## config.mk

```make
export PLATFORM = asap7
export DESIGN_NAME = cla_nibble_serial_adder
export DESIGN_NICKNAME = d
export VERILOG_FILES = /design/src/rtl/cla_nibble_serial_adder_pkg.sv /design/src/rtl/cla_nibble_serial_adder_cla4.sv /design/src/rtl/cla_nibble_serial_adder.sv
export SDC_FILE = /design/constraint.sdc
export NUM_CORES = 1
export LEC_CHECK = 0
export ABC_AREA = 1
export BUFFER_PORTS_ARGS = -buffer_cell BUFx2_ASAP7_75t_R
export CAP_MARGIN = 10
export CELL_PAD_IN_SITES_DETAIL_PLACEMENT = 0
export CELL_PAD_IN_SITES_GLOBAL_PLACEMENT = 1
export CORE_MARGIN = 1.2
export CORE_UTILIZATION = 35
export CORNER = BC
export CTS_BUF_LIST = BUFx4_ASAP7_75t_R BUFx8_ASAP7_75t_R BUFx16f_ASAP7_75t_R
export DETAILED_ROUTE_END_ITERATION = 16
export PLACE_DENSITY_LB_ADDON = 0.1
export REMOVE_ABC_BUFFERS = 1
export SETUP_SLACK_MARGIN = 30.0
export SLEW_MARGIN = 10
export SYNTH_ARGS = -nofsm -noshare
export SYNTH_HDL_FRONTEND = slang
export SYNTH_SLANG_ARGS = --single-unit
```

## constraint.sdc

```tcl
# times in ps, capacitances in fF
create_clock -name clk -period 220 [get_ports clk]
set_input_delay 33 -clock clk [delete_from_list [all_inputs] [get_ports clk]]
set_output_delay 33 -clock clk [all_outputs]
set_load 0.5 [all_outputs]
```

## src/rtl/cla_nibble_serial_adder_pkg.sv

```systemverilog
// Shared definitions for the nibble-serial CLA adder: state codes, slice
// width and the idx counter width helper.
package cla_nibble_serial_adder_pkg;

  localparam int NIB_W = 4;

  // State codes kept as plain constants so older tooling can consume them.
  localparam logic [1:0] IDLE = 2'd0;
  localparam logic [1:0] RUN  = 2'd1;
  localparam logic [1:0] DONE = 2'd2;

  // Width of the nibble index: clog2(WIDTH/4), never below 1.
  function automatic int idx_w(input int width);
    int n;
    n = width / NIB_W;
    return (n <= 2) ? 1 : $clog2(n);
  endfunction

endpackage

```

## src/rtl/cla_nibble_serial_adder_cla4.sv

```systemverilog
// 4-bit carry-lookahead slice. Produces the nibble sum plus group
// generate/propagate; the caller forms the group carry-out from those.
module cla_nibble_serial_adder_cla4 (
  input  logic [3:0] a,
  input  logic [3:0] b,
  input  logic       ci,
  output logic [3:0] s,
  output logic       pg,
  output logic       gg
);

  logic [3:0] p;
  logic [3:0] g;
  logic [3:0] c;

  // Lookahead carries into each bit, then the group terms.
  always_comb begin
    p    = a ^ b;
    g    = a & b;
    c[0] = ci;
    c[1] = g[0] | (p[0] & ci);
    c[2] = g[1] | (p[1] & g[0]) | (p[1] & p[0] & ci);
    c[3] = g[2] | (p[2] & g[1]) | (p[2] & p[1] & g[0]) | (p[2] & p[1] & p[0] & ci);
    s    = p ^ c;
    pg   = &p;
    gg   = g[3] | (p[3] & g[2]) | (p[3] & p[2] & g[1]) | (p[3] & p[2] & p[1] & g[0]);
  end

endmodule

```

## src/rtl/cla_nibble_serial_adder.sv

```systemverilog
// Multi-cycle WIDTH-bit add/subtract that pushes one nibble per clock
// through a single shared CLA4 slice, LSB nibble first, with the
// inter-nibble carry held in a register.
module cla_nibble_serial_adder
  import cla_nibble_serial_adder_pkg::*;
#(
  parameter int WIDTH = 16
) (
  input  logic             clk,
  input  logic             rst,
  input  logic             start,
  input  logic [WIDTH-1:0] a,
  input  logic [WIDTH-1:0] b,
  input  logic             cin,
  input  logic             sub,
  output logic             busy,
  output logic             done,
  output logic [WIDTH-1:0] sum,
  output logic             cout,
  output logic             ovf
);

  localparam int N  = WIDTH / NIB_W;
  localparam int IW = idx_w(WIDTH);

  logic [1:0]       state;
  logic [IW-1:0]    idx;
  logic             carry;
  logic [WIDTH-1:0] a_r;
  logic [WIDTH-1:0] b_r;
  logic [WIDTH-1:0] acc;

  logic [NIB_W-1:0] nib_a;
  logic [NIB_W-1:0] nib_b;
  logic [NIB_W-1:0] nib_s;
  logic             pg;
  logic             gg;
  logic             slice_co;
  logic             last;

  // Select the current nibble of each operand and form the slice carry-out.
  always_comb begin
    nib_a    = a_r[idx*NIB_W +: NIB_W];
    nib_b    = b_r[idx*NIB_W +: NIB_W];
    slice_co = gg | (pg & carry);
    last     = (idx == IW'(N-1));
  end

  cla_nibble_serial_adder_cla4 u_cla4 (
    .a  (nib_a),
    .b  (nib_b),
    .ci (carry),
    .s  (nib_s),
    .pg (pg),
    .gg (gg)
  );

  // Status flags decode straight from state so an async reset clears them at once.
  always_comb begin
    busy = (state == RUN);
    done = (state == DONE);
  end

  // Sequencer: latch operands, walk nibbles, publish the result on the last one.
  always_ff @(posedge clk or posedge rst) begin
    if (rst) begin
      state <= IDLE;
      idx   <= '0;
      carry <= 1'b0;
      a_r   <= '0;
      b_r   <= '0;
      acc   <= '0;
      sum   <= '0;
      cout  <= 1'b0;
      ovf   <= 1'b0;
    end else begin
      case (state)
        IDLE, DONE: begin
          if (start) begin
            // Subtract is A + ~B + 1; the forced carry replaces cin.
            a_r   <= a;
            b_r   <= sub ? ~b : b;
            carry <= sub ? 1'b1 : cin;
            idx   <= '0;
            state <= RUN;
          end else begin
            state <= IDLE;
          end
        end
        RUN: begin
          acc[idx*NIB_W +: NIB_W] <= nib_s;
          carry <= slice_co;
          idx   <= idx + IW'(1);
          if (last) begin
            sum   <= {nib_s, acc[WIDTH-NIB_W-1:0]};
            cout  <= slice_co;
            ovf   <= (a_r[WIDTH-1] == b_r[WIDTH-1]) & (nib_s[NIB_W-1] != a_r[WIDTH-1]);
            idx   <= '0;
            state <= DONE;
          end
        end
        default: state <= IDLE;
      endcase
    end
  end

endmodule

```

==> flow_metrics.tcl, run 1 <==
set metrics [dict create \
    leakage_nw 33.6 \
    final_cell_mix "67 x DFFASRHQNx1, 67 x TIEHIx1, 63 x NOR2x1" \
    start_util 0.359 \
    fmax_ghz 4.18 \
    nFillCells 843 \
    post-route-util 0.453 \
    violations "setup timing" \
    finalSetupTns_ps -174 \
    cts_buffers 9 \
    critPathMaxStageDelay_ps 44 \
    grt_max_degree 39 \
    max_slew.worst_pin.slew_ps 84.4 \
    clockRootBuffer "BUFx4" \
    rsz0062_at_grt "yes" \
    worst_slack_ps -19.1 \
    syn_inst 388 \
    timing.rr.end "acc[7]" \
    h-tree-depth 3 \
    wl_per_cell_um 1.62 \
    grt_first_pass_wirelength_mm 1.71 \
    fp.dieArea_um2 220 \
    skew_ps 2.89 \
    power.density_nw_per_um2 46100 \
    drtIter0Drc 51 \
    hold_class "input pin to flip-flop" \
    critical_path_class "flip-flop to flip-flop" \
    period_needed_ps 239 \
    reg2reg_slack_ps -19 \
    finalNetCount 585 \
    avgViaCountPerCell 5.64 \
    die_h_um 14.8 \
    clock-sinks 67 \
    drtAntennaViolNets 0 \
    worstHoldPathCells 3 \
    instances_no_fill 642 \
    fin_hold_ws_ps 4.57 \
    yosysWarnings 1 \
    clock_latency_ps 47 \
    min-delay-start "a[5]" \
    portBuffers 56 \
    ys_seq_elements 67 \
    tritoncts "built" \
    worstPathMaxFanout 3 \
    drive_gt1_frac 0.295 \
    gp_congestion 0.549 \
    dpl_worst_slack_ps -24.5 \
    top_level_ports 57 \
    row_count 45 \
    syn_to_final_growth_pct 26.0 \
    synth_cell_types 27 \
    regArea_um2 25.4 \
    path_clk_slew_ps 17 \
    grt_usage 0.0607 \
    outcome "complete, but fails checks" \
    drc 0 \
    drv_slew 0 \
    yosys_most_used_dff "DFFASRHQNx1" \
    crit_chain "BUFx3 -> BUFx6f -> NOR2x2 -> BUFx6f -> NAND2x1 -> AND3x2 -> FAx1 -> OAI21x1 -> OAI21x1 -> XOR2x2 -> NAND2x1 -> OA21x2" \
    setup_viol 19 \
    slew_headroom 0.736 \
    first_pass_iters 3 \
    ys_seq_area_frac 0.470 \
    coreArea_um2 150 \
    num_vias 3618 \
    reg2regPathDepth 12 \
    grt-ovfl-total 0 \
    multi_input_area_um2 24.5 \
    hold_viol 0 \
    grt_pass1_vias 3647 \
    crit_slowest_cell "DFFASRHQNx1" \
    clockBufferDepth 2 \
    dp_hpwl_um 787 \
    critPathLaunchType "flip-flop" \
    avgSynthCellArea_um2 0.139 \
    cp.arrival_ps 273 \
    num_antenna_cells 0 \
    irDropWorstVdd_mv 9.38 \
    die_w_um 14.8 \
    dp_cells 617 \
    end_kind "flip-flop" \
    syn_area_um2 54.0 \
    worstReg2RegStart "idx[0]" \
    finalCritPeriodShare 1.09 \
    async_flop_share 1.00 \
    routed_wirelength_mm 1.04 \
    min_to "a_r[5]" \
    drv_cap 0 \
    crit_required_ps 254 \
]
==> synthesized netlist by cell type (2+ instances only) <==
library cell	count	area share
NAND2x1	23	0.037
OA21x2	5	0.0095
AOI21x1	17	0.037
AND3x1	24	0.039
INVx2	2	0.0022
NOR2x2	3	0.0081
NOR2x1	63	0.10
INVx1	59	0.048
AO21x1	57	0.092
OR2x2	3	0.0049
XOR2x2	21	0.062
AOI22x1	4	0.011
DFFASRHQNx1	67	0.47
AND2x2	8	0.013
BUFx2	12	0.016
OAI21x1	9	0.019
==> sequential cells by signal, summed over array words and instances (netlist names) <==
signal and flops:
a_r 16, acc 12, b_r 16, carry 1, cout 1, idx 2, ovf 1, state 2
sum 16
==> final cells by class <==
type | instances | share of cell area
multi-input cells | 243 | 0.359
flip-flops and latches | 67 | 0.373
clock buffers | 11 | 0.0186
well taps | 90 | 0.0386
inverters | 62 | 0.0416
clock inverters | 5 | 0.00472
repair buffers | 97 | 0.120
tie cells | 67 | 0.0431
==> metrics by stage <==
stage                     cell area, um^2  power (mW)
after CTS                            67.8        3.16
after global routing                 68.0        3.28
after detailed placement             65.3        2.80
after global placement               65.3        2.79
final                                68.0        3.14
after floorplan                      55.5        2.32
==> worst max-delay path by stage <==
| stage | endpoint | depth (start not counted) | from | slack [ps] |
|---|---|---|---|---|
| 6_report | acc[7] | 12 | idx[0] | -19 |
| 5_1_grt | acc[7] | 12 | idx[0] | -28 |
| 4_1_cts | acc[7] | 12 | idx[0] | -19 |
| 3_5_place_dp | acc[7] | 10 | idx[1] | -25 |
| 3_3_place_gp | ovf | 10 | idx[1] | -18 |
| 2_1_floorplan | ovf | 10 | idx[0] | -94 |
==> cell families after synthesis <==
kind of cell | share of synthesized area
AO/OA/AOI/OAI | 0.174
XOR/XNOR | 0.0656
adder cells (fa/ha/maj) | 0.00378
buffers and inverters | 0.0772
flip-flops | 0.470
other | 0.000810
AND/OR/NAND/NOR | 0.208
==> power breakdown <==
part | switching (mW) | leakage, nW | internal, mW
clock | 0.169 | 1.19 | 0.147
combinational | 0.985 | 24.7 | 0.923
sequential | 0.138 | 7.69 | 0.777
total | 1.29 | 33.6 | 1.85
==> timing repair <==
item | in CTS | in global routing
pin swaps | 2 | 2
cloned | 0 | 1
endpoints found under the hold margin | 1 | 2
hold buffers | 1 | 1
setup buffers | 6 | 0
endpoints found under the setup margin | 32 | 28
resized for setup | 10 | 5
==> worst max-delay path: cells and delay by family (launching register included) <==
family                   cells  cell delay [ps]
buffers and inverters        3               46
flip-flops                   1               44
XOR/XNOR                     1               25
adder cells (fa/ha/maj)      1               25
AO/OA/AOI/OAI                3               45
AND/OR/NAND/NOR              4               40
==> per-layer routing <==
layer / vias to the layer above / global-route usage / wire (um)
M5: 0 / 0.0287 / 48
M6: 0 / 0 / 0
M7: - / 0 / 0
M4: 42 / 0.0195 / 48
M2: 1996 / 0.127 / 417
M3: 117 / 0.122 / 524
M1: 1463 / - / -
(Power assumes the default switching activity.)
==> inputs of run 2 (changes only) <==
Settings changed: CTS_CLUSTER_DIAMETER set to 8, REMOVE_ABC_BUFFERS 1 to not set.
==> run 2 against run 1 <==
  * The run still ends with setup timing unresolved
  * Die area unchanged
  * Flip-flop and latch count is the same
  * Critical path depth down 1
  * Via count is 1.6% higher
  * Sequential power up 0.7%
  * Setup slack better by 4.9 ps
  * Clock-buffer cell count rose by 4
  * Utilization is 0.91 points higher
  * Non-clock buffer count up 3
  * Clock power is 13% higher
  * Total power is 4.1% higher
  * Combinational power up 4%
  * Highest routed layer unchanged
==> flow_metrics.tcl, run 2 (synthesized netlist as in run 1, its figures left out) <==
set metrics [dict create \
    clock-sinks 67 \
    slew_headroom 0.789 \
    final_cell_mix "67 x DFFASRHQNx1, 67 x TIEHIx1, 62 x NOR2x1" \
    die_h_um 14.8 \
    period_needed_ps 234 \
    drv_cap 0 \
    drtIter0Drc 58 \
    routed_wirelength_mm 1.06 \
    crit_buf_inv 2 \
    critPathLaunchType "flip-flop" \
    cts_buffers 9 \
    leakage_nw 35.2 \
    row_count 45 \
    dpl_worst_slack_ps -15.4 \
    placed_cell_area_um2 65.6 \
    tritoncts "built" \
    crit_required_ps 253 \
    cp.arrival_ps 267 \
    finalCritPeriodShare 1.06 \
    syn_to_final_growth_pct 28.5 \
    max_slew.worst_pin.slew_ps 67.5 \
    fin_area_um2 69.4 \
    regArea_um2 25.4 \
    power.density_nw_per_um2 47100 \
    worstPathMaxFanout 4 \
    largestRegisters "a_r (16), b_r (16), sum (16)" \
    grt_first_pass_wirelength_mm 1.69 \
    dp_cells 618 \
    top_level_ports 57 \
    path_clk_slew_ps 16 \
    crit_slowest_cell "DFFASRHQNx1" \
    start_util 0.359 \
    finalNetCount 589 \
    rsz0062_at_grt "yes" \
    h-tree-depth 3 \
    drive_gt1_frac 0.309 \
    worst_slack_ps -14.2 \
    cp_top_family "compound AO/OA/AOI/OAI gates" \
    portBuffers 56 \
    dp_hpwl_um 811 \
    num_vias 3677 \
    crit_chain "BUFx6f -> AND2x4 -> INVx3 -> OAI22x1 -> NOR2x2 -> FAx1 -> OAI21x1 -> OAI21x1 -> XOR2x2 -> AOI21x1 -> AOI21x1" \
    gp_congestion 0.557 \
    skew_ps 2.21 \
    grt_usage 0.0605 \
    grt-ovfl-total 0 \
    setup_viol 16 \
    drc 0 \
    dr_wl_m4_um 59 \
    wl_m2_um 416 \
    irDropWorstVdd_mv 7.83 \
    fmax_ghz 4.27 \
    multi_input_area_um2 24.9 \
    grt_max_degree 31 \
    first_pass_iters 4 \
    outcome "complete, but fails checks" \
    clockBufferDepth 2 \
    hold_viol 0 \
    avgViaCountPerCell 5.69 \
    grt_pass1_vias 3460 \
    clock_latency_ps 46 \
    nFillCells 828 \
    drv_slew 0 \
    instances_no_fill 646 \
    clockRootBuffer "BUFx4" \
    critPathMaxStageDelay_ps 51 \
    critical_path_class "flip-flop to flip-flop" \
    fp.dieArea_um2 220 \
    end_kind "flip-flop" \
    wl_per_cell_um 1.64 \
    wl_m3_um 542 \
    die_w_um 14.8 \
    p_total_mw 3.27 \
    violations "setup timing" \
    drtAntennaViolNets 0 \
    num_antenna_cells 0 \
    hold_class "input pin to flip-flop" \
    coreArea_um2 150 \
]
run 2: worst paths after layout:
kind,end,slack [ps],depth (start not counted),startpoint
worst max register to register,ovf,-14,11,idx[1]
min in group asynchronous,state[1],9,3,rst
worst max-delay path,ovf,-14,11,idx[1]
max in group asynchronous,b_r[15],149,4,rst
worst min-delay path,a_r[6],6,3,a[6]
worst min register to register,sum[5],48,2,sum[5]
run 2: repair_timing:
| action | 4_1_cts | 5_1_grt |
|---|---|---|
| gates resized for setup | 21 | 7 |
| cloned | 1 | 1 |
| pin swaps | 6 | 1 |
| setup endpoints to repair | 38 | 29 |
| endpoints found under the hold margin | 19 | 0 |
| setup buffers | 8 | 0 |
| hold buffers | 2 | 0 |
run 2: routing by layer:
metal | part of all wire | track usage | vias to the layer above
M3 | 0.51 | 0.123 | 128
M6 | 0 | 0 | 0
M5 | 0.039 | 0.0247 | 0
M7 | 0 | 0 | -
M2 | 0.39 | 0.126 | 2033
M4 | 0.056 | 0.0226 | 44
M1 | - | - | 1472
run 2: layout make-up:
| class | count | area share |
|---|---|---|
| inverter | 62 | 0.0431 |
| clock inverter | 1 | 0.000841 |
| sequential | 67 | 0.366 |
| timing repair inverter | 1 | 0.00126 |
| timing repair buffer | 100 | 0.124 |
| multi-input combinational | 243 | 0.359 |
| tie | 67 | 0.0422 |
| tap | 90 | 0.0378 |
| clock buffer | 15 | 0.0263 |
run 2: metrics by stage:
stage,hold slack (ps),util,setup TNS [ps]
6_report,5.83,0.462,-146
4_1_cts,3.56,0.460,-162
3_5_place_dp,47.6,0.437,-133
3_3_place_gp,47.6,0.437,-97.0
2_1_floorplan,35.9,-,-142
5_1_grt,2.31,0.462,-270
run 2: worst reg2reg max path, stage delays in order, from the launching register on:
cell	delay, ps
DFFASRHQNx1	51
BUFx6f	18
AND2x4	16
INVx3	6
OAI22x1	14
NOR2x2	14
FAx1	25
OAI21x1	14
OAI21x1	15
XOR2x2	31
AOI21x1	9
AOI21x1	9
run 2: power breakdown:
group | switching [mW] | internal, mW | leakage [nW] | total (mW)
clock network | 0.156 | 0.201 | 1.48 | 0.357
logic | 1.01 | 0.978 | 26.0 | 1.99
registers | 0.144 | 0.777 | 7.69 | 0.921
==> inputs of run 3 (changes only) <==
Settings changed: SETUP_SLACK_MARGIN 30.0 to not set.
==> run 3 against run 2 <==
  * Register-to-register slack about the same
  * Combinational power decreased by 3%
  * Hold slack improved by 0.34 ps
  * Flip-flop and latch count unchanged
  * Wire length decreased by 3.8%
  * Maximum frequency decreased by 0.24%
  * First-iteration DRC count increased by 55%
  * Global-route usage decreased by 0.077 points
  * Setup slack got worse by 0.56 ps
  * Largest cell class unchanged
  * Sequential share of layout area increased by 0.75 points
  * The run still ends with setup timing unresolved
  * Design area decreased by 2.0%
  * Non-clock buffer count decreased by 5
==> flow_metrics.tcl, run 3 (synthesized netlist as in run 1, its figures left out) <==
set metrics [dict create \
    outcome "complete, but fails checks" \
    violations "setup timing" \
    path_clk_slew_ps 15 \
    drtIter0Drc 90 \
    cts_buffers 9 \
    setup_viol 19 \
    die_w_um 14.8 \
    final_cell_mix "67 x DFFASRHQNx1, 67 x TIEHIx1, 62 x NOR2x1" \
    hold_viol 0 \
    power_frac_seq 0.286 \
    p_total_mw 3.20 \
    worst_slack_ps -14.8 \
    switching_share 0.402 \
    gp_congestion 0.570 \
    cp.arrival_ps 267 \
    power_frac_clock 0.111 \
    reg2regPathDepth 8 \
    finalNetCount 583 \
    crit_slowest_cell "DFFASRHQNx1" \
    worstHoldPathCells 3 \
    start_util 0.359 \
    hold_class "input pin to flip-flop" \
    period_needed_ps 235 \
    crit_required_ps 252 \
    reg2reg_slack_ps -15 \
    p_int_mw 1.92 \
    top_level_ports 57 \
    skew_ps 2.84 \
    die_h_um 14.8 \
    grt_first_pass_wirelength_mm 1.70 \
    routed_wirelength_mm 1.02 \
    h-tree-depth 3 \
    crit_chain "BUFx3 -> BUFx4f -> AND3x1 -> OR4x2 -> XOR2x2 -> XOR2x2 -> AOI21x1 -> AOI21x1" \
    p_sw_mw 1.29 \
    drv_slew 0 \
    clockRootBuffer "BUFx4" \
    dpl_worst_slack_ps -17.8 \
    drv_cap 0 \
    avgViaCountPerCell 5.63 \
    leakage_nw 33.3 \
    grt_pass1_vias 3502 \
    tritoncts "built" \
    worstPathMaxFanout 7 \
    largestRegisters "a_r (16), b_r (16), sum (16)" \
    grt_usage 0.0598 \
    wl_per_cell_um 1.60 \
    clock_latency_ps 46 \
    clockBufferDepth 2 \
    num_antenna_cells 0 \
    slew_headroom 0.755 \
    portBuffers 56 \
    critPathLaunchType "flip-flop" \
    max_slew.worst_pin.slew_ps 78.4 \
    dp_hpwl_um 801 \
    coreArea_um2 150 \
    power.density_nw_per_um2 47100 \
    critical_path_class "flip-flop to flip-flop" \
    fp.dieArea_um2 220 \
    row_count 45 \
    end_kind "flip-flop" \
    fmax_ghz 4.26 \
    drtAntennaViolNets 0 \
    grt-ovfl-total 0 \
    rsz0062_at_grt "yes" \
    clock-sinks 67 \
    comb_power_share 0.603 \
    syn_to_final_growth_pct 25.9 \
    finalSetupTns_ps -156 \
    drive_gt1_frac 0.290 \
    finalCritPeriodShare 1.07 \
    num_vias 3600 \
    grt_max_degree 32 \
    first_pass_iters 2 \
    irDropWorstVdd_mv 9.63 \
    critPathMaxStageDelay_ps 54 \
    post-route-util 0.452 \
    drc 0 \
]
[run 3: cell types whose count changed in the layout (fill, tap and decap cells not counted), sizes merged]
cell	delta
INV	-1
BUF	-6
[run 3: cell type report]
class	instances	area (um^2)
Clock inverter	1	0.0583
Tap cell	90	2.62
Sequential cell	67	25.4
Fill cell	816	82.3
Inverter	62	2.83
Clock buffer	14	1.79
Tie cell	67	2.93
Multi-Input combinational cell	243	24.5
Timing Repair Buffer	95	7.84
[run 3: worst max-delay path: cells and delay by family (launching register included)]
| kind | cells | cell delay, ps |
|---|---|---|
| buffers and inverters | 2 | 41 |
| XOR/XNOR | 2 | 56 |
| AO/OA/AOI/OAI | 2 | 18 |
| flip-flops | 1 | 54 |
| AND/OR/NAND/NOR | 2 | 51 |
[run 3: layer usage]
layer / up-vias / global-route usage / wire [um] / share of wire
M5: 0 / 0.0293 / 49 / 0.048
M2: 1966 / 0.130 / 427 / 0.42
M6: 0 / 0 / 0 / 0
M3: 129 / 0.115 / 491 / 0.48
M7: - / 0 / 0 / 0
M4: 47 / 0.0193 / 51 / 0.050
M1: 1458 / - / - / -
[run 3: repair_timing]
action                     4_1_cts  5_1_grt
hold endpoints to repair        15        0
setup endpoints to repair       19       19
gates resized for setup          6        1
pin swaps                       13        6
hold buffers                     2        0
setup buffers                    7        1
gates cloned                     0        0
[run 3: path summary, 6_finish.rpt]
check,end,from
setup / recovery,ovf,idx[1]
hold / removal,a_r[0],a[0]
setup reg to reg,ovf,idx[1]
hold reg to reg,cout,cout
max in group asynchronous,b_r[3],rst
min in group asynchronous,sum[11],rst
[run 3: metrics by stage]
step,hold WS [ps],cells,cell area (um^2)
2_1_floorplan,35.9,454,56.9
3_3_place_gp,44.0,615,65.1
3_5_place_dp,43.9,615,65.1
4_1_cts,4.13,638,67.9
5_1_grt,2.86,639,68.0
6_report,6.16,639,68.0
[run 3: power groups by stage]
stage,clock network [mW],registers [mW],logic [mW]
2_1_floorplan,0,0.924,1.45
3_3_place_gp,0,0.931,1.84
3_5_place_dp,0,0.931,1.85
4_1_cts,0.362,0.919,1.94
5_1_grt,0.377,0.929,2.04
6_report,0.355,0.916,1.93
